--- config.mk ---
export PLATFORM = ihp-sg13g2
export DESIGN_NAME = fw_rule_lookup
export DESIGN_NICKNAME = d
export VERILOG_FILES = /design/src/rtl/fw_pkg.sv /design/src/rtl/fw_rule_match.sv /design/src/rtl/fw_rule_lookup.sv
export SDC_FILE = /design/constraint.sdc
export NUM_CORES = 1
export LEC_CHECK = 0
export BUFFER_PORTS_ARGS = -buffer_cell sg13g2_buf_2
export CELL_PAD_IN_SITES_DETAIL_PLACEMENT = 1
export CELL_PAD_IN_SITES_GLOBAL_PLACEMENT = 2
export CORE_UTILIZATION = 32
export CTS_BUF_LIST = sg13g2_buf_8
export CTS_CLUSTER_DIAMETER = 120
export DETAILED_ROUTE_END_ITERATION = 10
export PLACE_DENSITY_LB_ADDON = 0.3
export SLEW_MARGIN = 40
export SYNTH_ARGS = -nofsm -noshare
export SYNTH_HDL_FRONTEND = slang
export SYNTH_SLANG_ARGS = --single-unit
--- constraint.sdc ---
create_clock -name clk -period 1.35 [get_ports clk]
set_input_delay 0 -clock clk [delete_from_list [all_inputs] [get_ports clk]]
set_output_delay 0 -clock clk [all_outputs]
set_load 0.02 [all_outputs]
--- src/rtl/fw_pkg.sv ---
// ============================================================================
// fw_pkg: firewall rule word layout and lookup sequencer state encodings.
// Revision: 1.0
// ============================================================================
`default_nettype none

package fw_pkg;

    localparam int VALID_BIT  = 63;
    localparam int ACTION_BIT = 62;
    localparam int PORT_HI    = 47;
    localparam int PORT_LO    = 32;
    localparam int IP_HI      = 31;
    localparam int IP_LO      = 0;

    localparam logic ACTION_DROP = 1'b1;

    typedef enum logic [1:0] {
        IDLE     = 2'd0,
        ISSUE    = 2'd1,
        WAIT_VLD = 2'd2,
        DONE     = 2'd3
    } state_e;

endpackage

`default_nettype wire

--- src/rtl/fw_rule_match.sv ---
// ============================================================================
// fw_rule_match: compares one rule word against a {dst IP, dst port} key.
// Revision: 1.0
// ============================================================================
`default_nettype none

module fw_rule_match
    import fw_pkg::*;
#(
    parameter int DATA_WIDTH = 64
) (
    input  logic [DATA_WIDTH-1:0] rule_i,
    input  logic [31:0]           key_ip_i,
    input  logic [15:0]           key_port_i,
    output logic                  match_o,
    output logic                  valid_o,
    output logic                  action_o
);

    logic [31:0] w_rule_ip;
    logic [15:0] w_rule_port;
    logic        w_ip_ok;
    logic        w_port_ok;
    logic        w_unused_reserved;

    assign w_rule_ip   = rule_i[IP_HI:IP_LO];
    assign w_rule_port = rule_i[PORT_HI:PORT_LO];

    // A zero field in the rule acts as a wildcard.
    assign w_ip_ok   = (w_rule_ip == 32'd0) || (w_rule_ip == key_ip_i);
    assign w_port_ok = (w_rule_port == 16'd0) || (w_rule_port == key_port_i);

    assign valid_o  = rule_i[VALID_BIT];
    assign action_o = rule_i[ACTION_BIT];
    assign match_o  = valid_o && w_ip_ok && w_port_ok;

    assign w_unused_reserved = ^rule_i[61:48];

endmodule

`default_nettype wire

--- src/rtl/fw_rule_lookup.sv ---
// ============================================================================
// fw_rule_lookup: scans the SRAM rule table over rd_0 and returns a verdict.
// Revision: 1.0
// ============================================================================
`default_nettype none

module fw_rule_lookup
    import fw_pkg::*;
#(
    parameter int                         DATA_WIDTH      = 64,
    parameter int                         SRAM_ADDR_WIDTH = 19,
    parameter logic [SRAM_ADDR_WIDTH-1:0] RULE_BASE       = 19'h0,
    parameter int                         NUM_RULES       = 5,
    parameter int                         TIMEOUT_CYCLES  = 64
) (
    input  logic                         clk,
    input  logic                         reset,
    input  logic                         lookup_req,
    input  logic [31:0]                  lookup_ip,
    input  logic [15:0]                  lookup_port,
    output logic                         lookup_rdy,
    output logic                         result_vld,
    output logic                         result_drop,
    output logic                         result_hit,
    output logic [$clog2(NUM_RULES):0]   result_idx,
    output logic                         result_timeout,
    output logic                         rd_0_req,
    output logic [SRAM_ADDR_WIDTH-1:0]   rd_0_addr,
    input  logic                         rd_0_ack,
    input  logic [DATA_WIDTH-1:0]        rd_0_data,
    input  logic                         rd_0_vld
);

    localparam int IDX_W = $clog2(NUM_RULES) + 1;
    localparam int WD_W  = $clog2(TIMEOUT_CYCLES + 1);

    state_e                       state_q;
    logic [31:0]                  key_ip_q;
    logic [15:0]                  key_port_q;
    logic [IDX_W-1:0]             index_q;
    logic [WD_W-1:0]              wd_q;
    logic                         rdy_q;
    logic                         req_q;
    logic [SRAM_ADDR_WIDTH-1:0]   addr_q;
    logic                         v_drop_q, v_hit_q, v_to_q;
    logic [IDX_W-1:0]             v_idx_q;
    logic                         res_vld_q, res_drop_q, res_hit_q, res_to_q;
    logic [IDX_W-1:0]             res_idx_q;

    logic w_match, w_valid, w_action;
    logic w_ack, w_eval, w_last;

    fw_rule_match #(
        .DATA_WIDTH (DATA_WIDTH)
    ) u_match (
        .rule_i     (rd_0_data),
        .key_ip_i   (key_ip_q),
        .key_port_i (key_port_q),
        .match_o    (w_match),
        .valid_o    (w_valid),
        .action_o   (w_action)
    );

    // Data is only trusted while a read of ours is outstanding; stale vld is dropped.
    assign w_ack  = (state_q == ISSUE) && req_q && rd_0_ack;
    assign w_eval = (w_ack && rd_0_vld) || ((state_q == WAIT_VLD) && rd_0_vld);
    assign w_last = (index_q == IDX_W'(NUM_RULES - 1));

    always_ff @(posedge clk) begin
        if (reset) begin
            state_q    <= IDLE;
            key_ip_q   <= 32'd0;
            key_port_q <= 16'd0;
            index_q    <= '0;
            wd_q       <= '0;
            rdy_q      <= 1'b1;
            req_q      <= 1'b0;
            addr_q     <= '0;
            v_drop_q   <= 1'b0;
            v_hit_q    <= 1'b0;
            v_to_q     <= 1'b0;
            v_idx_q    <= '0;
            res_vld_q  <= 1'b0;
            res_drop_q <= 1'b0;
            res_hit_q  <= 1'b0;
            res_to_q   <= 1'b0;
            res_idx_q  <= '0;
        end else begin
            res_vld_q <= 1'b0;
            case (state_q)
                IDLE: begin
                    if (lookup_req) begin
                        key_ip_q   <= lookup_ip;
                        key_port_q <= lookup_port;
                        index_q    <= '0;
                        wd_q       <= '0;
                        addr_q     <= RULE_BASE;
                        rdy_q      <= 1'b0;
                        state_q    <= ISSUE;
                    end
                end
                ISSUE, WAIT_VLD: begin
                    if (w_eval) begin
                        req_q <= 1'b0;
                        wd_q  <= '0;
                        if (w_match) begin
                            v_drop_q <= (w_action == ACTION_DROP);
                            v_hit_q  <= 1'b1;
                            v_idx_q  <= index_q;
                            v_to_q   <= 1'b0;
                            state_q  <= DONE;
                        end else if (!w_valid || w_last) begin
                            v_drop_q <= 1'b0;
                            v_hit_q  <= 1'b0;
                            v_idx_q  <= '0;
                            v_to_q   <= 1'b0;
                            state_q  <= DONE;
                        end else begin
                            index_q <= index_q + IDX_W'(1);
                            addr_q  <= addr_q + SRAM_ADDR_WIDTH'(1);
                            state_q <= ISSUE;
                        end
                    end else if (w_ack) begin
                        req_q   <= 1'b0;
                        wd_q    <= '0;
                        state_q <= WAIT_VLD;
                    end else if (wd_q == WD_W'(TIMEOUT_CYCLES - 1)) begin
                        // Fail open: a stuck SRAM must not black-hole traffic.
                        req_q    <= 1'b0;
                        v_drop_q <= 1'b0;
                        v_hit_q  <= 1'b0;
                        v_idx_q  <= '0;
                        v_to_q   <= 1'b1;
                        state_q  <= DONE;
                    end else begin
                        wd_q <= wd_q + WD_W'(1);
                        if (state_q == ISSUE) begin
                            req_q <= 1'b1;
                        end
                    end
                end
                DONE: begin
                    res_vld_q  <= 1'b1;
                    res_drop_q <= v_drop_q;
                    res_hit_q  <= v_hit_q;
                    res_idx_q  <= v_idx_q;
                    res_to_q   <= v_to_q;
                    rdy_q      <= 1'b1;
                    state_q    <= IDLE;
                end
                default: begin
                    state_q <= IDLE;
                end
            endcase
        end
    end

    assign lookup_rdy     = rdy_q;
    assign rd_0_req       = req_q;
    assign rd_0_addr      = addr_q;
    assign result_vld     = res_vld_q;
    assign result_drop    = res_drop_q;
    assign result_hit     = res_hit_q;
    assign result_idx     = res_idx_q;
    assign result_timeout = res_to_q;

endmodule

`default_nettype wire

# Word-level counts from Yosys, hierarchy flattened
# Cells that the tools add are included.
# totals
ff_bits	97
inputBits	117
elab_cells	106
# classes
reduce_logical	26
n_mux	45
eq_ne	15
add_sub_neg	3
# op_table
op	count
19-bit 2-to-1 mux	4
19-bit one-hot mux with 2 select lines	1
4-bit 2-to-1 mux	9
32-bit equality test	1
32-bit logical NOT	1
7-bit 2-to-1 mux	4
19-bit by 1-bit adder with 19-bit output, second input constant	1
1-bit 2-to-1 mux	17
16-bit equality test	1
16-bit logical NOT	1
7-bit one-hot mux with 2 select lines	1
2-bit 2-to-1 mux	6
2-bit != test, second input constant	4
4-bit != test, second input constant	2
4-bit one-hot mux with 2 select lines	1
2-bit AND reduction	4
7-bit by 1-bit adder with 7-bit output, second input constant	1
7-bit by 6-bit equality test with 1-bit output, second input constant	1
1-bit logical AND	6
2-bit one-hot mux with 3 select lines	1
2-bit nonzero test	3
5-bit AND reduction	1
4-bit by 1-bit adder with 4-bit output, second input constant	1
2-bit equality test, second input constant	2
12 further kinds	15

# Logic depth before layout (Yosys ltp)
# Gate-level depths: netlist of run 1.
# depth
ltp_word	7
ltp_mapped	11

# By module
# A second synthesis of run 1 with hierarchy kept.
# hier_totals
hier_cells	610
hier_area_um2	9607.1
# by_module_without_submodules
mod	cells_each	n_inst	area_each_um2
fw_rule_lookup	526	1	8522.1
fw_rule_match	84	1	1085.0

# Least setup slack after synthesis of run 1
# OpenSTA, ideal clock, no wires.
# synth_path
path_kind	register to register
from	register req_q (netlist: rd_0_req)
to	register index_q[3]
setup_slack_ps	-140
period_less_slack_ps	1490
setup_time_ps	122
path_buffers	3
path_stages_with_launch	11
t_arrival_ps	1369
t_required_ps	1228
path_cell_list	dfrbpq_1 -> nand2_1 -> o21ai_1 -> nand3_1 -> buf_4 -> nor3_2 -> a221oi_1 -> buf_8 -> buf_16 -> nor4_2 -> mux2_1
# synth_between
elab_chain_len	6
# synth_lines
item	line	source
start: declaration	fw_rule_lookup.sv:43	logic req_q;
start signal: assignment	fw_rule_lookup.sv:77	req_q <= 1'b0;
start signal: assignment	fw_rule_lookup.sv:104	req_q <= 1'b0;
start signal: assignment	fw_rule_lookup.sv:124	req_q <= 1'b0;
1-bit logical AND (2 in a row)	fw_rule_lookup.sv:65	assign w_ack = (state_q == ISSUE) && req_q && rd_0_ack;
1-bit logical AND	fw_rule_lookup.sv:66	assign w_eval = (w_ack && rd_0_vld) || ((state_q == WAIT_VLD) && rd_0_vld);
1-bit logical OR	fw_rule_lookup.sv:66	
2-bit != test (no source line)	n/a	
5-bit AND reduction (no source line)	n/a	
end signal: assignment	fw_rule_lookup.sv:119	index_q <= index_q + IDX_W'(1);
end: declaration	fw_rule_lookup.sv:40	logic [IDX_W-1:0] index_q;
# Every way passes these cells.
# A chain may end at the register's enable or synchronous reset.

# Worst setup path after layout of run 1
# layout_path
from	register key_ip_q[24]
to	register v_idx_q[2]
# layout_between
elab_chain_len	6
# layout_lines
item	line	source
start: declaration	fw_rule_lookup.sv:38	logic [31:0] key_ip_q;
start signal: assignment	fw_rule_lookup.sv:93	key_ip_q <= lookup_ip;
32-bit equality test *	fw_rule_match.sv:30	assign w_ip_ok = (w_rule_ip == 32'd0) || (w_rule_ip == key_ip_i);
1-bit logical OR *	fw_rule_match.sv:30	
1-bit logical AND * (2 in a row)	fw_rule_match.sv:35	assign match_o = valid_o && w_ip_ok && w_port_ok;
3-bit by 1-bit != test with 1-bit output (no source line) / 4-bit 2-to-1 mux (equally long branches)	n/a	
4-bit AND reduction (no source line) / 4-bit 2-to-1 mux (equally long branches)	n/a	
end signal: assignment	fw_rule_lookup.sv:109	v_idx_q <= index_q;
end: declaration	fw_rule_lookup.sv:46	logic [IDX_W-1:0] v_idx_q;
# Every way passes the cells marked *; elsewhere a longest branch is shown, timed or not.

==> results of run 1 <==
-- routing by layer --
metal / track usage [%] / vias to the layer above / wire length [um] / part of all wire [%]
Metal3: 11.3 / 56 / 10300 / 41
Metal1: - / 2837 / - / -
Metal2: 19.9 / 2284 / 14300 / 58
Metal5: 0 / - / 0 / 0
Metal4: 0 / 0 / 242 / 0.97
-- final timing paths --
check | end | from | slack (ps)
setup / recovery | v_idx_q[2] | key_ip_q[24] | -260
hold / removal | state_q[0] | rd_0_vld | 30
setup reg to reg | v_idx_q[2] | key_ip_q[24] | -260
hold reg to reg | v_to_q | v_to_q | 280
-- power groups by stage --
stage | combinational (mW) | sequential [mW] | clock (mW)
floorplan | 0.418 | 4.12 | 0
global placement | 0.732 | 4.13 | 0
detailed placement | 0.755 | 4.13 | 0
CTS | 0.884 | 4.09 | 1.77
global route | 0.998 | 4.10 | 1.86
finish | 0.902 | 4.09 | 1.71
-- flip-flops by register name, summed over array words and instances (netlist names) --
signal / count
index_q: 4
key_ip_q: 32
key_port_q: 16
lookup_rdy: 1
rd_0_addr: 19
rd_0_req: 1
result_drop: 1
result_hit: 1
result_idx: 4
result_timeout: 1
result_vld: 1
state_q: 2
v_drop_q: 1
v_hit_q: 1
v_idx_q: 4
v_to_q: 1
wd_q: 7
-- through the flow --
step	util, %	cells
final	47.2	1022
after detailed placement	42.2	935
after global routing	47.2	1022
after CTS	47.0	1021
after global placement	42.2	935
after floorplan	-	699
-- final cells by class --
| class | count | share of cell area, % |
|---|---|---|
| Sequential cell | 97 | 34.1 |
| Multi-Input combinational cell | 447 | 32.6 |
| Timing Repair Buffer | 328 | 24.0 |
| Tie cell | 97 | 5.04 |
| Clock buffer | 17 | 2.87 |
| Inverter | 21 | 0.818 |
| Clock inverter | 15 | 0.584 |
-- synthesized netlist by cell type --
master / n
sg13g2_and3_1: 4
sg13g2_a22oi_1: 2
sg13g2_nor3_1: 4
sg13g2_nand3b_1: 2
sg13g2_nand4_1: 16
sg13g2_and2_1: 21
sg13g2_nor3_2: 13
sg13g2_buf_4: 3
sg13g2_o21ai_1: 20
sg13g2_inv_1: 21
sg13g2_nor2_1: 40
sg13g2_nand2b_2: 1
sg13g2_or3_1: 3
sg13g2_nor4_2: 7
sg13g2_a221oi_1: 1
sg13g2_dfrbpq_1: 97
sg13g2_buf_1: 25
sg13g2_buf_16: 2
sg13g2_tiehi: 1
sg13g2_nand3_1: 4
sg13g2_nand2_1: 134
sg13g2_xnor2_1: 32
sg13g2_xor2_1: 16
sg13g2_buf_8: 2
sg13g2_a21o_1: 2
sg13g2_buf_2: 5
sg13g2_mux2_1: 20
sg13g2_nor4_1: 20
sg13g2_and4_1: 1
sg13g2_nor2b_1: 3
sg13g2_a21oi_1: 74
sg13g2_nor2_2: 2
sg13g2_nand2b_1: 1
sg13g2_or2_1: 4
-- worst reg2reg max path, stage by stage, from the launching register on --
cell             delay (ps)
sg13g2_dfrbpq_1         210
sg13g2_xnor2_1          110
sg13g2_nand4_1          160
sg13g2_nor4_2           190
sg13g2_buf_2            130
sg13g2_nand2_2           50
sg13g2_a221oi_1         150
sg13g2_buf_4            190
sg13g2_buf_2            100
sg13g2_a21o_2           130
sg13g2_o21ai_1           60
-- cell families after synthesis --
| logic type | Yosys count | synth area share [%] |
|---|---|---|
| and+or+nand+nor | 280 | 25.8 |
| AOI/OAI and AO/OA | 99 | 9.35 |
| DFF | 97 | 48.6 |
| buffers and inverters | 58 | 5.35 |
| xor gates and xnor gates | 48 | 7.13 |
| muxes | 20 | 3.71 |
| other | 1 | 0.0742 |
-- repair_timing --
| item | CTS | global route |
|---|---|---|
| hold buffers | 49 | 0 |
| setup buffers | 5 | 1 |
| pin swaps | 24 | 8 |
| resized for setup | 14 | 11 |
| endpoints found under the setup margin | 31 | 66 |
| endpoints found under the hold margin | 49 | 0 |
==> impl_results.html, run 1 <==
<table>
<tr><th>Metric</th><th>Value</th></tr>
<tr><th colspan="2">Power and ir drop</th></tr>
<tr><td>Switching Fraction</td><td>18.7%</td></tr>
<tr><td>Switch Pwr</td><td>1.26 mW</td></tr>
<tr><td>Part of the power in the clock network</td><td>25.6%</td></tr>
<tr><td>Internal power</td><td>about 5.5 mW</td></tr>
<tr><td>Worst vdd rail ir drop</td><td>~6.2 mV</td></tr>
<tr><td>Combinational share of power</td><td>about 13%</td></tr>
<tr><td>Design Power</td><td>~6.7 mW</td></tr>
<tr><td>Sequential Power Share</td><td>between 60% and 70%</td></tr>
<tr><td>Power density relative to cell area</td><td>480 nW/um^2</td></tr>
<tr><td>Leak pwr</td><td>around 960 nW</td></tr>
<tr><th colspan="2">Routing</th></tr>
<tr><td>First DRT Iteration DRCs</td><td>180</td></tr>
<tr><td>Via Count</td><td>between 5000 and 6000</td></tr>
<tr><td>WL final</td><td>approximately 25000 um</td></tr>
<tr><td>First-pass iteration count of the detailed router</td><td>4</td></tr>
<tr><td>Residual antenna-violating net count after detailed routing</td><td>0</td></tr>
<tr><td>Average detailed-routed wire length per instance</td><td>24.3 um</td></tr>
<tr><td>Routed via count divided by cell count</td><td>5.07</td></tr>
<tr><td>DRC violation count after routing</td><td>0</td></tr>
<tr><th colspan="2">Cells and area</th></tr>
<tr><td>Share of post-route cells with drive strength above 1</td><td>between 20% and 30%</td></tr>
<tr><td>Commonest cells after routing, fill and taps aside</td><td>sg13g2_buf_2, sg13g2_nand2_1, sg13g2_buf_1</td></tr>
<tr><td>Combined area of the multi-input logic cells</td><td>4550 um^2</td></tr>
<tr><td>Final-stage net count</td><td>between 1000 and 1500</td></tr>
<tr><td>Antenna cell count</td><td>0</td></tr>
<tr><td>Most frequent standard cell in the layout excluding fill and tap cells</td><td>sg13g2_buf_2</td></tr>
<tr><td>Layout Area Growth over Synthesis</td><td>42.9%</td></tr>
<tr><td>Area of all sequential standard cells</td><td>roughly 4800 um^2</td></tr>
<tr><td>Filler Cells Inserted</td><td>between 2000 and 2500</td></tr>
<tr><td>Post-route cell area</td><td>around 14000 um^2</td></tr>
<tr><th colspan="2">Synthesis</th></tr>
<tr><td>Top area cells in the synthesized netlist</td><td>sg13g2_dfrbpq_1, sg13g2_nand2_1, sg13g2_a21oi_1</td></tr>
<tr><td>Cell Area, Synth</td><td>approximately 9800 um^2</td></tr>
<tr><td>Number of flip-flops and latches in the synthesized netlist</td><td>97</td></tr>
<tr><td>Per-instance average area after synthesis</td><td>roughly 16 um^2</td></tr>
<tr><td>Part of the Yosys area used for sequential elements</td><td>slightly below 50%</td></tr>
<tr><td>Number of standard cells after synthesis</td><td>603</td></tr>
<tr><td>Yosys top cell by area</td><td>sg13g2_dfrbpq_1</td></tr>
<tr><td>Yosys warnings</td><td>1</td></tr>
<tr><td>Portion of synthesized cell area occupied by the leading cell type</td><td>between 40% and 50%</td></tr>
<tr><td>Distinct cells, synth</td><td>34</td></tr>
<tr><th colspan="2">Timing</th></tr>
<tr><td>Post-route clock period utilization</td><td>120%</td></tr>
<tr><td>Worst Clk Skew</td><td>between 5 and 6 ps</td></tr>
<tr><td>Total of endpoints with negative setup slack in the final report</td><td>31</td></tr>
<tr><td>Final hold slack</td><td>between 20 and 30 ps</td></tr>
<tr><td>RSZ-0062 raised after global routing</td><td>yes</td></tr>
<tr><td>Final-layout setup total negative slack</td><td>-7190 ps</td></tr>
<tr><td>Worst-Margin Slew</td><td>between 200 and 300 ps</td></tr>
<tr><td>Number of max-fanout violations in the final report</td><td>1</td></tr>
<tr><td>Highest Clock Rate</td><td>approximately 620 MHz</td></tr>
<tr><td>Final-report max-slew violation count</td><td>0</td></tr>
<tr><td>Fin crit period</td><td>1610 ps</td></tr>
<tr><td>Number of failing hold endpoints at the final stage</td><td>0</td></tr>
<tr><td>Max-slew headroom</td><td>about nine tenths</td></tr>
<tr><td>Worst Setup Slack, final</td><td>-264 ps</td></tr>
<tr><th colspan="2">Worst hold path</th></tr>
<tr><td>Type of the worst min-delay path</td><td>input port to register</td></tr>
<tr><td>Hold depth</td><td>3</td></tr>
<tr><th colspan="2">Global route</th></tr>
<tr><td>Gr usage total</td><td>roughly 7.6%</td></tr>
<tr><td>Number of global-route vias before repair</td><td>5717</td></tr>
<tr><td>Wire length of the first global-routing pass</td><td>38800 um</td></tr>
<tr><td>Overflow left after global routing</td><td>0</td></tr>
<tr><td>Antenna violations before repair</td><td>0</td></tr>
<tr><td>Maximum number of pins on one net before global-route repair</td><td>17</td></tr>
<tr><th colspan="2">Worst setup path</th></tr>
<tr><td>Kind of start point of the critical path</td><td>register</td></tr>
<tr><td>Arrival @ worst endpoint</td><td>1730 ps</td></tr>
<tr><td>Type of the worst setup path</td><td>register to register</td></tr>
<tr><td>Data required time at the worst endpoint</td><td>about 1500 ps</td></tr>
<tr><td>Worst Setup End Kind</td><td>register</td></tr>
<tr><td>Buffers &amp; Inverters on Critical Path</td><td>3</td></tr>
<tr><td>Cell occurring most often along the worst timing path</td><td>sg13g2_buf_2</td></tr>
<tr><td>Cell with the biggest individual delay on the critical path</td><td>sg13g2_dfrbpq_1</td></tr>
<tr><td>Instance count on the critical path</td><td>10</td></tr>
<tr><td>Worst path max stage delay</td><td>210 ps</td></tr>
<tr><td>Critical path cell sequence</td><td>xnor2_1 &gt; nand4_1 &gt; nor4_2 &gt; buf_2 &gt; nand2_2 &gt; a221oi_1 &gt; buf_4 &gt; buf_2 &gt; a21o_2 &gt; o21ai_1</td></tr>
<tr><td>Largest fanout on the critical path</td><td>8</td></tr>
<tr><td>Worst path top cell family by delay</td><td>buffers and inverters</td></tr>
<tr><td>Worst reg2reg path depth</td><td>10</td></tr>
<tr><th colspan="2">Outcome</th></tr>
<tr><td>Run status</td><td>finished, violations left</td></tr>
<tr><td>Violations in the final reports</td><td>fanout limit, setup timing</td></tr>
<tr><th colspan="2">Die</th></tr>
<tr><td>Die area</td><td>~44000 um^2</td></tr>
<tr><td>Core Region</td><td>between 20000 and 30000 um^2</td></tr>
<tr><td>IO Pins</td><td>between 100 and 150</td></tr>
<tr><td>Num rows</td><td>45</td></tr>
<tr><td>Initial standard-cell utilization of the core</td><td>33.0%</td></tr>
<tr><td>Floorplan die height</td><td>between 200 and 250 um</td></tr>
<tr><td>Number of well-tap cells placed</td><td>0</td></tr>
<tr><td>Horizontal extent of the die</td><td>roughly 210 um</td></tr>
<tr><th colspan="2">Clock network</th></tr>
<tr><td>CTS HTree Levels</td><td>4</td></tr>
<tr><td>Clk pin slew, worst setup/hold paths</td><td>30 ps</td></tr>
<tr><td>Number of clock sinks</td><td>97</td></tr>
<tr><td>Clock buffer depth</td><td>2</td></tr>
<tr><td>Clock root cell</td><td>sg13g2_buf_8</td></tr>
<tr><td>Clock network latency to the later pin of the worst-skew pair</td><td>240 ps</td></tr>
<tr><td>Clock tree from TritonCTS</td><td>done</td></tr>
<tr><td>Clock buffer count from CTS</td><td>17</td></tr>
<tr><th colspan="2">Flow run</th></tr>
<tr><td>Number of max-cap violations</td><td>0</td></tr>
<tr><th colspan="2">Placed design</th></tr>
<tr><td>Placed inst area</td><td>12500 um^2</td></tr>
<tr><td>GPL Wtd Cong</td><td>0.535</td></tr>
<tr><td>Count of input and output buffers</td><td>131</td></tr>
<tr><td>Dpl hpwl</td><td>roughly 20000 um</td></tr>
<tr><td>Post-Place Worst Slack</td><td>-351 ps</td></tr>
</table>
Power figures use the tool's default switching activity.
==> run 2, diff against run 1 <==
ABC_AREA = 1   (was default)
CORE_UTILIZATION = 31   (was 32)
SETUP_SLACK_MARGIN = 0.1   (was default)
==> run 2 against run 1 <==
  * The run still ends with fanout limit, setup timing unresolved
  * Non-clock buffer count rose by 9
  * Via count down 1.0%
  * Combinational power grew to 4.2 times the previous value
  * Clock skew hardly changed
  * Synthesized area down 5.6%
  * First-iteration DRC count unchanged
  * Fmax increased by 12%
  * Register-to-register slack gained 170 ps
  * Flip-flop and latch count unchanged
==> impl_results.html, run 2 <==
<table>
<tr><th>Metric</th><th>Value</th></tr>
<tr><th colspan="2">Clock network</th></tr>
<tr><td>Clock root cell</td><td>sg13g2_buf_8</td></tr>
<tr><td>CTS HTree Levels</td><td>4 (unchanged)</td></tr>
<tr><td>Clock tree from TritonCTS</td><td>done</td></tr>
<tr><td>Clock buffer count from CTS</td><td>17 (unchanged)</td></tr>
<tr><td>Clock network latency to the later pin of the worst-skew pair</td><td>230 ps (about the same)</td></tr>
<tr><td>Number of clock sinks</td><td>97 (unchanged)</td></tr>
<tr><td>Clk pin slew, worst setup/hold paths</td><td>30 ps (about the same)</td></tr>
<tr><td>Clock buffer depth</td><td>2 (unchanged)</td></tr>
<tr><th colspan="2">Die</th></tr>
<tr><td>Initial standard-cell utilization of the core</td><td>31.6% (-1.4 points)</td></tr>
<tr><td>Die area</td><td>43100 um^2 (-2.1%)</td></tr>
<tr><td>Floorplan die height</td><td>208 um (-1.1%)</td></tr>
<tr><td>IO Pins</td><td>146 (unchanged)</td></tr>
<tr><td>Horizontal extent of the die</td><td>208 um (-1.1%)</td></tr>
<tr><td>Number of well-tap cells placed</td><td>0 (unchanged)</td></tr>
<tr><td>Core Region</td><td>29200 um^2 (-1.4%)</td></tr>
<tr><td>Num rows</td><td>45 (unchanged)</td></tr>
<tr><th colspan="2">Timing</th></tr>
<tr><td>Max-slew headroom</td><td>88.7% (-0.95 points)</td></tr>
<tr><td>Total of endpoints with negative setup slack in the final report</td><td>35 (+13%)</td></tr>
<tr><td>Final-report max-slew violation count</td><td>0 (unchanged)</td></tr>
<tr><td>Number of failing hold endpoints at the final stage</td><td>0 (unchanged)</td></tr>
<tr><td>Worst-Margin Slew</td><td>284 ps (+23.8 ps)</td></tr>
<tr><td>RSZ-0062 raised after global routing</td><td>yes</td></tr>
<tr><td>Highest Clock Rate</td><td>694 MHz (+12%)</td></tr>
<tr><td>Worst Setup Slack, final</td><td>-90.7 ps (+173 ps)</td></tr>
<tr><td>Fin crit period</td><td>1440 ps (-173 ps)</td></tr>
<tr><td>Final-layout setup total negative slack</td><td>-1700 ps (+5490 ps)</td></tr>
<tr><td>Post-route clock period utilization</td><td>107% (-13 points)</td></tr>
<tr><td>Worst Clk Skew</td><td>5.02 ps (-0.338 ps)</td></tr>
<tr><td>Number of max-fanout violations in the final report</td><td>1 (unchanged)</td></tr>
<tr><th colspan="2">Worst hold path</th></tr>
<tr><td>Type of the worst min-delay path</td><td>input port to register</td></tr>
<tr><td>Hold depth</td><td>4 (+1)</td></tr>
<tr><th colspan="2">Routing</th></tr>
<tr><td>Metal2 routed wirelength after detailed routing</td><td>14000 um (-2.3%)</td></tr>
<tr><td>WL final</td><td>24000 um (-3.6%)</td></tr>
<tr><td>First-pass iteration count of the detailed router</td><td>4 (unchanged)</td></tr>
<tr><td>Routed via count divided by cell count</td><td>4.84 (-4.4%)</td></tr>
<tr><td>Metal3 WL post-DR</td><td>9680 um (-5.8%)</td></tr>
<tr><td>Top Metal Used</td><td>Metal4</td></tr>
<tr><td>Wire length on Metal4</td><td>270 um (+12%)</td></tr>
<tr><td>First DRT Iteration DRCs</td><td>180 (unchanged)</td></tr>
<tr><td>Residual antenna-violating net count after detailed routing</td><td>0 (unchanged)</td></tr>
<tr><td>DRC violation count after routing</td><td>0 (unchanged)</td></tr>
<tr><td>Via Count</td><td>5125 (-1.0%)</td></tr>
<tr><td>Average detailed-routed wire length per instance</td><td>22.7 um (-6.9%)</td></tr>
<tr><th colspan="2">Cells and area</th></tr>
<tr><td>Area of all sequential standard cells</td><td>4790 um^2 (+0.46%)</td></tr>
<tr><td>Fin cells</td><td>1058 (+3.5%)</td></tr>
<tr><td>Most frequent standard cell in the layout excluding fill and tap cells</td><td>sg13g2_buf_2</td></tr>
<tr><td>Largest register by flop count</td><td>key_ip_q</td></tr>
<tr><td>Filler Cells Inserted</td><td>2080 (-1.3%)</td></tr>
<tr><td>Antenna cell count</td><td>0 (unchanged)</td></tr>
<tr><td>Flip-flop count of the largest register, all copies and words added</td><td>32 (unchanged)</td></tr>
<tr><td>Layout Area Growth over Synthesis</td><td>54.9%</td></tr>
<tr><td>Share of post-route cells with drive strength above 1</td><td>31.6% (+9.7 points)</td></tr>
<tr><td>Commonest cells after routing, fill and taps aside</td><td>sg13g2_buf_2, sg13g2_buf_1, sg13g2_tiehi</td></tr>
<tr><td>Final-stage net count</td><td>1162 (+3.2%)</td></tr>
<tr><td>Combined area of the multi-input logic cells</td><td>4310 um^2 (-5.4%)</td></tr>
<tr><th colspan="2">Placed design</th></tr>
<tr><td>Total placed cells including tap cells</td><td>937 (+0.21%)</td></tr>
<tr><td>Count of input and output buffers</td><td>131 (unchanged)</td></tr>
<tr><td>Dpl hpwl</td><td>18600 um (-8.5%)</td></tr>
<tr><td>GPL Wtd Cong</td><td>0.529 (-1.1%)</td></tr>
<tr><th colspan="2">Synthesis</th></tr>
<tr><td>Yosys top cell by area</td><td>sg13g2_dfrbpq_1</td></tr>
<tr><td>Cell Area, Synth</td><td>9230 um^2 (-5.6%)</td></tr>
<tr><td>Yosys warnings</td><td>1 (unchanged)</td></tr>
<tr><td>Primary flip-flop cell chosen by synthesis mapping</td><td>sg13g2_dfrbpq_1</td></tr>
<tr><td>Per-instance average area after synthesis</td><td>15.0 um^2 (-7.3%)</td></tr>
<tr><td>Portion of synthesized cell area occupied by the leading cell type</td><td>51.5% (+2.9 points)</td></tr>
<tr><td>Most frequent cell after synthesis</td><td>sg13g2_dfrbpq_1</td></tr>
<tr><td>Part of the Yosys area used for sequential elements</td><td>51.5% (+2.9 points)</td></tr>
<tr><td>Distinct cells, synth</td><td>28 (-18%)</td></tr>
<tr><td>Commonest cells in the netlist</td><td>sg13g2_dfrbpq_1, sg13g2_inv_1, sg13g2_a21oi_1</td></tr>
<tr><td>Number of flip-flops and latches in the synthesized netlist</td><td>97 (unchanged)</td></tr>
<tr><td>Top area cells in the synthesized netlist</td><td>sg13g2_dfrbpq_1, sg13g2_a21oi_1, sg13g2_o21ai_1</td></tr>
<tr><td>Number of standard cells after synthesis</td><td>614 (+1.8%)</td></tr>
<tr><th colspan="2">Global route</th></tr>
<tr><td>Antenna violations before repair</td><td>0 (unchanged)</td></tr>
<tr><td>Wire length of the first global-routing pass</td><td>36800 um (-5.1%)</td></tr>
<tr><td>Overflow left after global routing</td><td>0 (unchanged)</td></tr>
<tr><td>Maximum number of pins on one net before global-route repair</td><td>17 (unchanged)</td></tr>
<tr><td>Number of global-route vias before repair</td><td>5661 (-0.98%)</td></tr>
<tr><td>Gr usage total</td><td>7.47% (-0.093 points)</td></tr>
<tr><th colspan="2">Worst setup path</th></tr>
<tr><td>Data required time at the worst endpoint</td><td>1450 ps (about the same)</td></tr>
<tr><td>Cell with the biggest individual delay on the critical path</td><td>sg13g2_dfrbpq_1</td></tr>
<tr><td>Type of the worst setup path</td><td>register to register</td></tr>
<tr><td>Critical path cell sequence</td><td>xnor2_1 &gt; nand2_1 &gt; nor3_2 &gt; nand2_1 &gt; nor2_2 &gt; nand2_2 &gt; nand2_2 &gt; nand2_2 &gt; nand2_2 &gt; nand2_2 &gt; nand2_2 &gt; buf_2 &gt; buf_8 &gt; nand2_1 &gt; a21oi_1</td></tr>
<tr><td>Largest fanout on the critical path</td><td>6 (-2)</td></tr>
<tr><td>Worst reg2reg path depth</td><td>15 (+5)</td></tr>
<tr><td>Cell occurring most often along the worst timing path</td><td>sg13g2_nand2_2</td></tr>
<tr><td>Worst path max stage delay</td><td>210 ps (about the same)</td></tr>
<tr><td>Worst Setup End Kind</td><td>register</td></tr>
<tr><td>Arrival @ worst endpoint</td><td>1540 ps (-190 ps)</td></tr>
<tr><td>Kind of start point of the critical path</td><td>register</td></tr>
<tr><th colspan="2">Outcome</th></tr>
<tr><td>Run status</td><td>finished, violations left</td></tr>
<tr><td>Violations in the final reports</td><td>fanout limit, setup timing</td></tr>
<tr><th colspan="2">Power and ir drop</th></tr>
<tr><td>Switching Fraction</td><td>27.5% (+8.8 points)</td></tr>
<tr><td>Leak pwr</td><td>917 nW (-4.5%)</td></tr>
<tr><td>Switch Pwr</td><td>3.02 mW (+140%)</td></tr>
<tr><td>Power density relative to cell area</td><td>768 nW/um^2 (+60%)</td></tr>
<tr><td>Design Power</td><td>11.0 mW (+64%)</td></tr>
<tr><td>Sequential Power Share</td><td>49.4% (-12 points)</td></tr>
<tr><td>Worst vdd rail ir drop</td><td>19.9 mV (+220%)</td></tr>
<tr><td>Internal power</td><td>7.95 mW (+46%)</td></tr>
<tr><td>Combinational share of power</td><td>34.8% (+21 points)</td></tr>
<tr><td>Part of the power in the clock network</td><td>15.8% (-9.8 points)</td></tr>
<tr><th colspan="2">Flow run</th></tr>
<tr><td>Number of max-cap violations</td><td>0 (unchanged)</td></tr>
</table>
-- run 2: cell types whose count changed after synthesis, sizes merged, moves of 7 or more --
cell and delta:
nor3 +22, nor2 +20, mux2 -20, buf -17, nor4 -17, and2 -20
nor2b +7, nand4 -13, o21ai +40, inv +68, nand2 -57, nand3 +7
-- run 2: path summary, 6_finish.rpt --
check / slack, ps / end / startpoint
hold / removal: 110 / key_port_q[15] / reset
setup reg to reg: -90 / index_q[3] / key_ip_q[6]
hold reg to reg: 290 / result_hit / v_hit_q
setup / recovery: -90 / index_q[3] / key_ip_q[6]
-- run 2: cell families after synthesis --
| kind of cell | after synthesis | share of synthesized area, % |
|---|---|---|
| buffers and inverters | 110 | 7.21 |
| AND/OR/NAND/NOR | 219 | 19.8 |
| XOR/XNOR | 48 | 7.55 |
| other | 1 | 0.0786 |
| AO/OA/AOI/OAI | 139 | 13.9 |
| flip-flops | 97 | 51.5 |
-- run 2: per-layer routing --
| metal | track usage, % | vias to the layer above |
|---|---|---|
| Metal5 | 0 | - |
| Metal4 | 0.114 | 0 |
| Metal3 | 11.0 | 41 |
| Metal2 | 19.6 | 2243 |
| Metal1 | - | 2841 |
-- run 2: power by group through the flow --
stage	clock (mW)	sequential (mW)	combinational [mW]
after global placement	0	5.43	2.71
final	1.73	5.42	3.82
after detailed placement	0	5.45	2.77
after floorplan	0	5.35	1.61
after global routing	1.91	5.50	4.20
after CTS	1.79	5.43	3.28
-- run 2: worst max-delay path, delay by kind of cell, from the launching register on --
family | cells | cell delay [ps]
AOI/OAI and AO/OA | 1 | 90
xor gates and xnor gates | 1 | 100
buffers and inverters | 2 | 190
DFF | 1 | 210
and+or+nand+nor | 11 | 710
-- run 2: timing repair --
item                                   CTS  global route
setup endpoints to repair               89            63
gates resized for setup                 90            69
endpoints found under the hold margin   49             1
setup buffers                           26            13
hold buffers                            49             1
pin swaps                               33            47
-- run 2: stage by stage --
step | setup slack, ps | util, % | hold WS, ps | cell area (um^2)
floorplan | -3.16 | - | 99.0 | 9980
global placement | -128 | 40.8 | 167 | 11900
detailed placement | -177 | 40.8 | 171 | 11900
CTS | -75.0 | 47.3 | 28.0 | 13800
global route | -214 | 48.9 | 102 | 14300
finish | -90.7 | 48.9 | 111 | 14300
-- run 2: final cells by class --
cell class                 count  area share [%]
clock inverter                15           0.571
tie                           97            4.92
timing repair buffer         337            24.6
clock buffer                  17            2.80
inverter                      89            3.52
multi-input combinational    406            30.1
sequential                    97            33.5
==> run 3, diff against run 2 <==
CORE_MARGIN = 18   (was default)
CORE_UTILIZATION = 30   (was 31)
CTS_BUF_LIST = default   (was sg13g2_buf_8)
==> run 3 against run 2 <==
  * The run still ends with fanout limit, setup timing unresolved
  * Clock skew rose by 3.2 ps
  * Worst setup slack lost 26 ps
  * Combinational power rose by 21%
  * Final cell count up 1.6%
  * Power increased by 16%
  * Die area up 3.7%
  * Critical path depth down 4
  * Clock-buffer cell count unchanged
  * Flip-flop and latch count unchanged
  * Critical endpoint is now rd_0_addr[18]
==> impl_results.html, run 3 (same netlist as run 2, synthesis figures left out) <==
<table>
<tr><th>Metric</th><th>Value</th></tr>
<tr><th colspan="2">Timing</th></tr>
<tr><td>Worst Clk Skew</td><td>8.23 ps (+3.22 ps)</td></tr>
<tr><td>Number of failing hold endpoints at the final stage</td><td>0 (unchanged)</td></tr>
<tr><td>Final-layout setup total negative slack</td><td>-1870 ps (-170 ps)</td></tr>
<tr><td>RSZ-0062 raised after global routing</td><td>yes</td></tr>
<tr><td>Highest Clock Rate</td><td>682 MHz (-1.8%)</td></tr>
<tr><td>Post-route clock period utilization</td><td>109% (+2.0 points)</td></tr>
<tr><td>Worst-Margin Slew</td><td>294 ps (+10.1 ps)</td></tr>
<tr><td>Number of max-fanout violations in the final report</td><td>1 (unchanged)</td></tr>
<tr><td>Max-slew headroom</td><td>88.3% (-0.40 points)</td></tr>
<tr><td>Fin crit period</td><td>1470 ps (+26.5 ps)</td></tr>
<tr><td>Final-report max-slew violation count</td><td>0 (unchanged)</td></tr>
<tr><td>Worst Setup Slack, final</td><td>-117 ps (-26.5 ps)</td></tr>
<tr><td>Total of endpoints with negative setup slack in the final report</td><td>38 (+8.6%)</td></tr>
<tr><td>Final hold slack</td><td>66.3 ps (-44.2 ps)</td></tr>
<tr><th colspan="2">Clock network</th></tr>
<tr><td>Clock buffer count from CTS</td><td>17 (unchanged)</td></tr>
<tr><td>Number of clock sinks</td><td>97 (unchanged)</td></tr>
<tr><td>Clock tree from TritonCTS</td><td>done</td></tr>
<tr><td>Clk pin slew, worst setup/hold paths</td><td>30 ps (about the same)</td></tr>
<tr><td>Clock root cell</td><td>sg13g2_buf_8</td></tr>
<tr><td>Clock buffer depth</td><td>2 (unchanged)</td></tr>
<tr><td>Clock network latency to the later pin of the worst-skew pair</td><td>300 ps (+70 ps)</td></tr>
<tr><td>CTS HTree Levels</td><td>4 (unchanged)</td></tr>
<tr><th colspan="2">Global route</th></tr>
<tr><td>Number of global-route vias before repair</td><td>5778 (+2.1%)</td></tr>
<tr><td>Antenna violations before repair</td><td>0 (unchanged)</td></tr>
<tr><td>Maximum number of pins on one net before global-route repair</td><td>17 (unchanged)</td></tr>
<tr><td>Gr usage total</td><td>7.39% (-0.075 points)</td></tr>
<tr><td>Wire length of the first global-routing pass</td><td>38200 um (+3.8%)</td></tr>
<tr><td>Overflow left after global routing</td><td>0 (unchanged)</td></tr>
<tr><th colspan="2">Die</th></tr>
<tr><td>Num rows</td><td>46 (+2.2%)</td></tr>
<tr><td>Number of well-tap cells placed</td><td>0 (unchanged)</td></tr>
<tr><td>Initial standard-cell utilization of the core</td><td>30.4% (-1.2 points)</td></tr>
<tr><td>Core Region</td><td>30400 um^2 (+3.9%)</td></tr>
<tr><td>Horizontal extent of the die</td><td>211 um (+1.9%)</td></tr>
<tr><td>Die area</td><td>44700 um^2 (+3.7%)</td></tr>
<tr><td>IO Pins</td><td>146 (unchanged)</td></tr>
<tr><td>Floorplan die height</td><td>211 um (+1.9%)</td></tr>
<tr><th colspan="2">Worst setup path</th></tr>
<tr><td>Kind of start point of the critical path</td><td>register</td></tr>
<tr><td>Arrival @ worst endpoint</td><td>1650 ps (+110 ps)</td></tr>
<tr><td>Cell with the biggest individual delay on the critical path</td><td>sg13g2_dfrbpq_2</td></tr>
<tr><td>Buffers &amp; Inverters on Critical Path</td><td>1 (-1)</td></tr>
<tr><td>Largest fanout on the critical path</td><td>4 (-2)</td></tr>
<tr><td>Type of the worst setup path</td><td>register to register</td></tr>
<tr><td>Worst path max stage delay</td><td>190 ps (-20 ps)</td></tr>
<tr><td>Worst path top cell family by delay</td><td>simple AND/OR/NAND/NOR gates</td></tr>
<tr><td>Data required time at the worst endpoint</td><td>1530 ps (+80 ps)</td></tr>
<tr><td>Critical path cell sequence</td><td>nand3_1 &gt; nor2_2 &gt; nand4_1 &gt; nor3_2 &gt; nand3_1 &gt; buf_4 &gt; nor3_2 &gt; nand3_1 &gt; nand2_1 &gt; nand3_1 &gt; a21oi_1</td></tr>
<tr><td>Worst Setup End Kind</td><td>register</td></tr>
<tr><td>Cell occurring most often along the worst timing path</td><td>sg13g2_nand3_1</td></tr>
<tr><th colspan="2">Power and ir drop</th></tr>
<tr><td>Worst vdd rail ir drop</td><td>18.5 mV (-7.2%)</td></tr>
<tr><td>Design Power</td><td>12.8 mW (+16%)</td></tr>
<tr><td>Leak pwr</td><td>953 nW (+4.0%)</td></tr>
<tr><td>Power density relative to cell area</td><td>840 nW/um^2 (+9.5%)</td></tr>
<tr><th colspan="2">Placed design</th></tr>
<tr><td>GPL Wtd Cong</td><td>0.537 (+1.5%)</td></tr>
<tr><td>Count of input and output buffers</td><td>131 (unchanged)</td></tr>
<tr><td>Dpl hpwl</td><td>19000 um (+2.3%)</td></tr>
<tr><th colspan="2">Routing</th></tr>
<tr><td>Routed via count divided by cell count</td><td>4.83 (-0.37%)</td></tr>
<tr><td>WL final</td><td>24900 um (+3.7%)</td></tr>
<tr><td>Average detailed-routed wire length per instance</td><td>23.1 um (+2.1%)</td></tr>
<tr><td>Via Count</td><td>5188 (+1.2%)</td></tr>
<tr><td>First DRT Iteration DRCs</td><td>150 (-17%)</td></tr>
<tr><td>DRC violation count after routing</td><td>0 (unchanged)</td></tr>
<tr><td>Residual antenna-violating net count after detailed routing</td><td>0 (unchanged)</td></tr>
<tr><td>First-pass iteration count of the detailed router</td><td>4 (unchanged)</td></tr>
<tr><th colspan="2">Cells and area</th></tr>
<tr><td>Largest register by flop count</td><td>key_ip_q</td></tr>
<tr><td>Most frequent standard cell in the layout excluding fill and tap cells</td><td>sg13g2_buf_2</td></tr>
<tr><td>Antenna cell count</td><td>0 (unchanged)</td></tr>
<tr><td>Share of post-route cells with drive strength above 1</td><td>32.8% (+1.3 points)</td></tr>
<tr><td>Layout Area Growth over Synthesis</td><td>64.5%</td></tr>
<tr><td>Flip-flop count of the largest register, all copies and words added</td><td>32 (unchanged)</td></tr>
<tr><td>Final-stage net count</td><td>1179 (+1.5%)</td></tr>
<tr><td>Commonest cells after routing, fill and taps aside</td><td>sg13g2_buf_2, sg13g2_buf_1, sg13g2_tiehi</td></tr>
<tr><th colspan="2">Outcome</th></tr>
<tr><td>Violations in the final reports</td><td>fanout limit, setup timing</td></tr>
<tr><td>Run status</td><td>finished, violations left</td></tr>
<tr><th colspan="2">Worst hold path</th></tr>
<tr><td>Type of the worst min-delay path</td><td>input port to register</td></tr>
<tr><th colspan="2">Flow run</th></tr>
<tr><td>Number of max-cap violations</td><td>0 (unchanged)</td></tr>
</table>
[run 3: cell types whose count changed in the layout (fill, tap and decap cells not counted), sizes merged]
cell | previous run | this run
dlygate4sd3 | 50 | 52
buf | 304 | 319
[run 3: metrics by stage]
stage | instances | instance area, um^2 | setup WS, ps | utilization, %
2_1_floorplan | 710 | 9980 | -3.16 | -
3_3_place_gp | 949 | 12000 | -116 | 39.6
3_5_place_dp | 949 | 12000 | -169 | 39.6
4_1_cts | 1057 | 14300 | -73.0 | 47.1
5_1_grt | 1075 | 15200 | -270 | 50.0
6_report | 1075 | 15200 | -117 | 50.0
[run 3: worst paths after layout]
kind | start | endpoint | slack [ps] | depth (start not counted)
setup / recovery | rd_0_addr[3] | rd_0_addr[18] | -120 | 11
hold / removal | rd_0_data[63] | v_hit_q | 70 | 6
setup reg to reg | rd_0_addr[3] | rd_0_addr[18] | -120 | 11
hold reg to reg | wd_q[6] | wd_q[6] | 290 | 2
[run 3: layer usage]
layer	global-route usage (%)	up-vias	wire, um
Metal2	19.7	2279	14700
Metal3	10.9	26	9950
Metal4	0	0	231
Metal1	-	2883	-
Metal5	0	-	0
[run 3: cell type report]
cell class	instances	area, um^2
Inverter	89	510
Sequential cell	97	4780
Timing Repair Buffer	354	3990
Multi-Input combinational cell	406	4360
Tie cell	97	704
Clock buffer	17	749
Fill cell	2133	15200
Clock inverter	15	81.6
[run 3: what timing repair did]
action,4_1_cts,5_1_grt
pin swaps,27,37
hold buffers,52,0
resized for setup,94,100
setup buffers,24,18
endpoints found under the hold margin,54,0
setup endpoints to repair,89,89
[run 3: worst min-delay path: cells and delay by family]
kind            cells  cell delay [ps]
compound gates      1               40
buf+inv             2              180
simple gates        3              110
[run 3: report_power, final]
| group | total, mW | switching (mW) | internal, mW |
|---|---|---|---|
| Clock | 2.73 | 0.917 | 1.81 |
| Sequential | 5.42 | 0.377 | 5.04 |
| Combinational | 4.61 | 2.03 | 2.59 |
| Total | 12.8 | 3.32 | 9.43 |
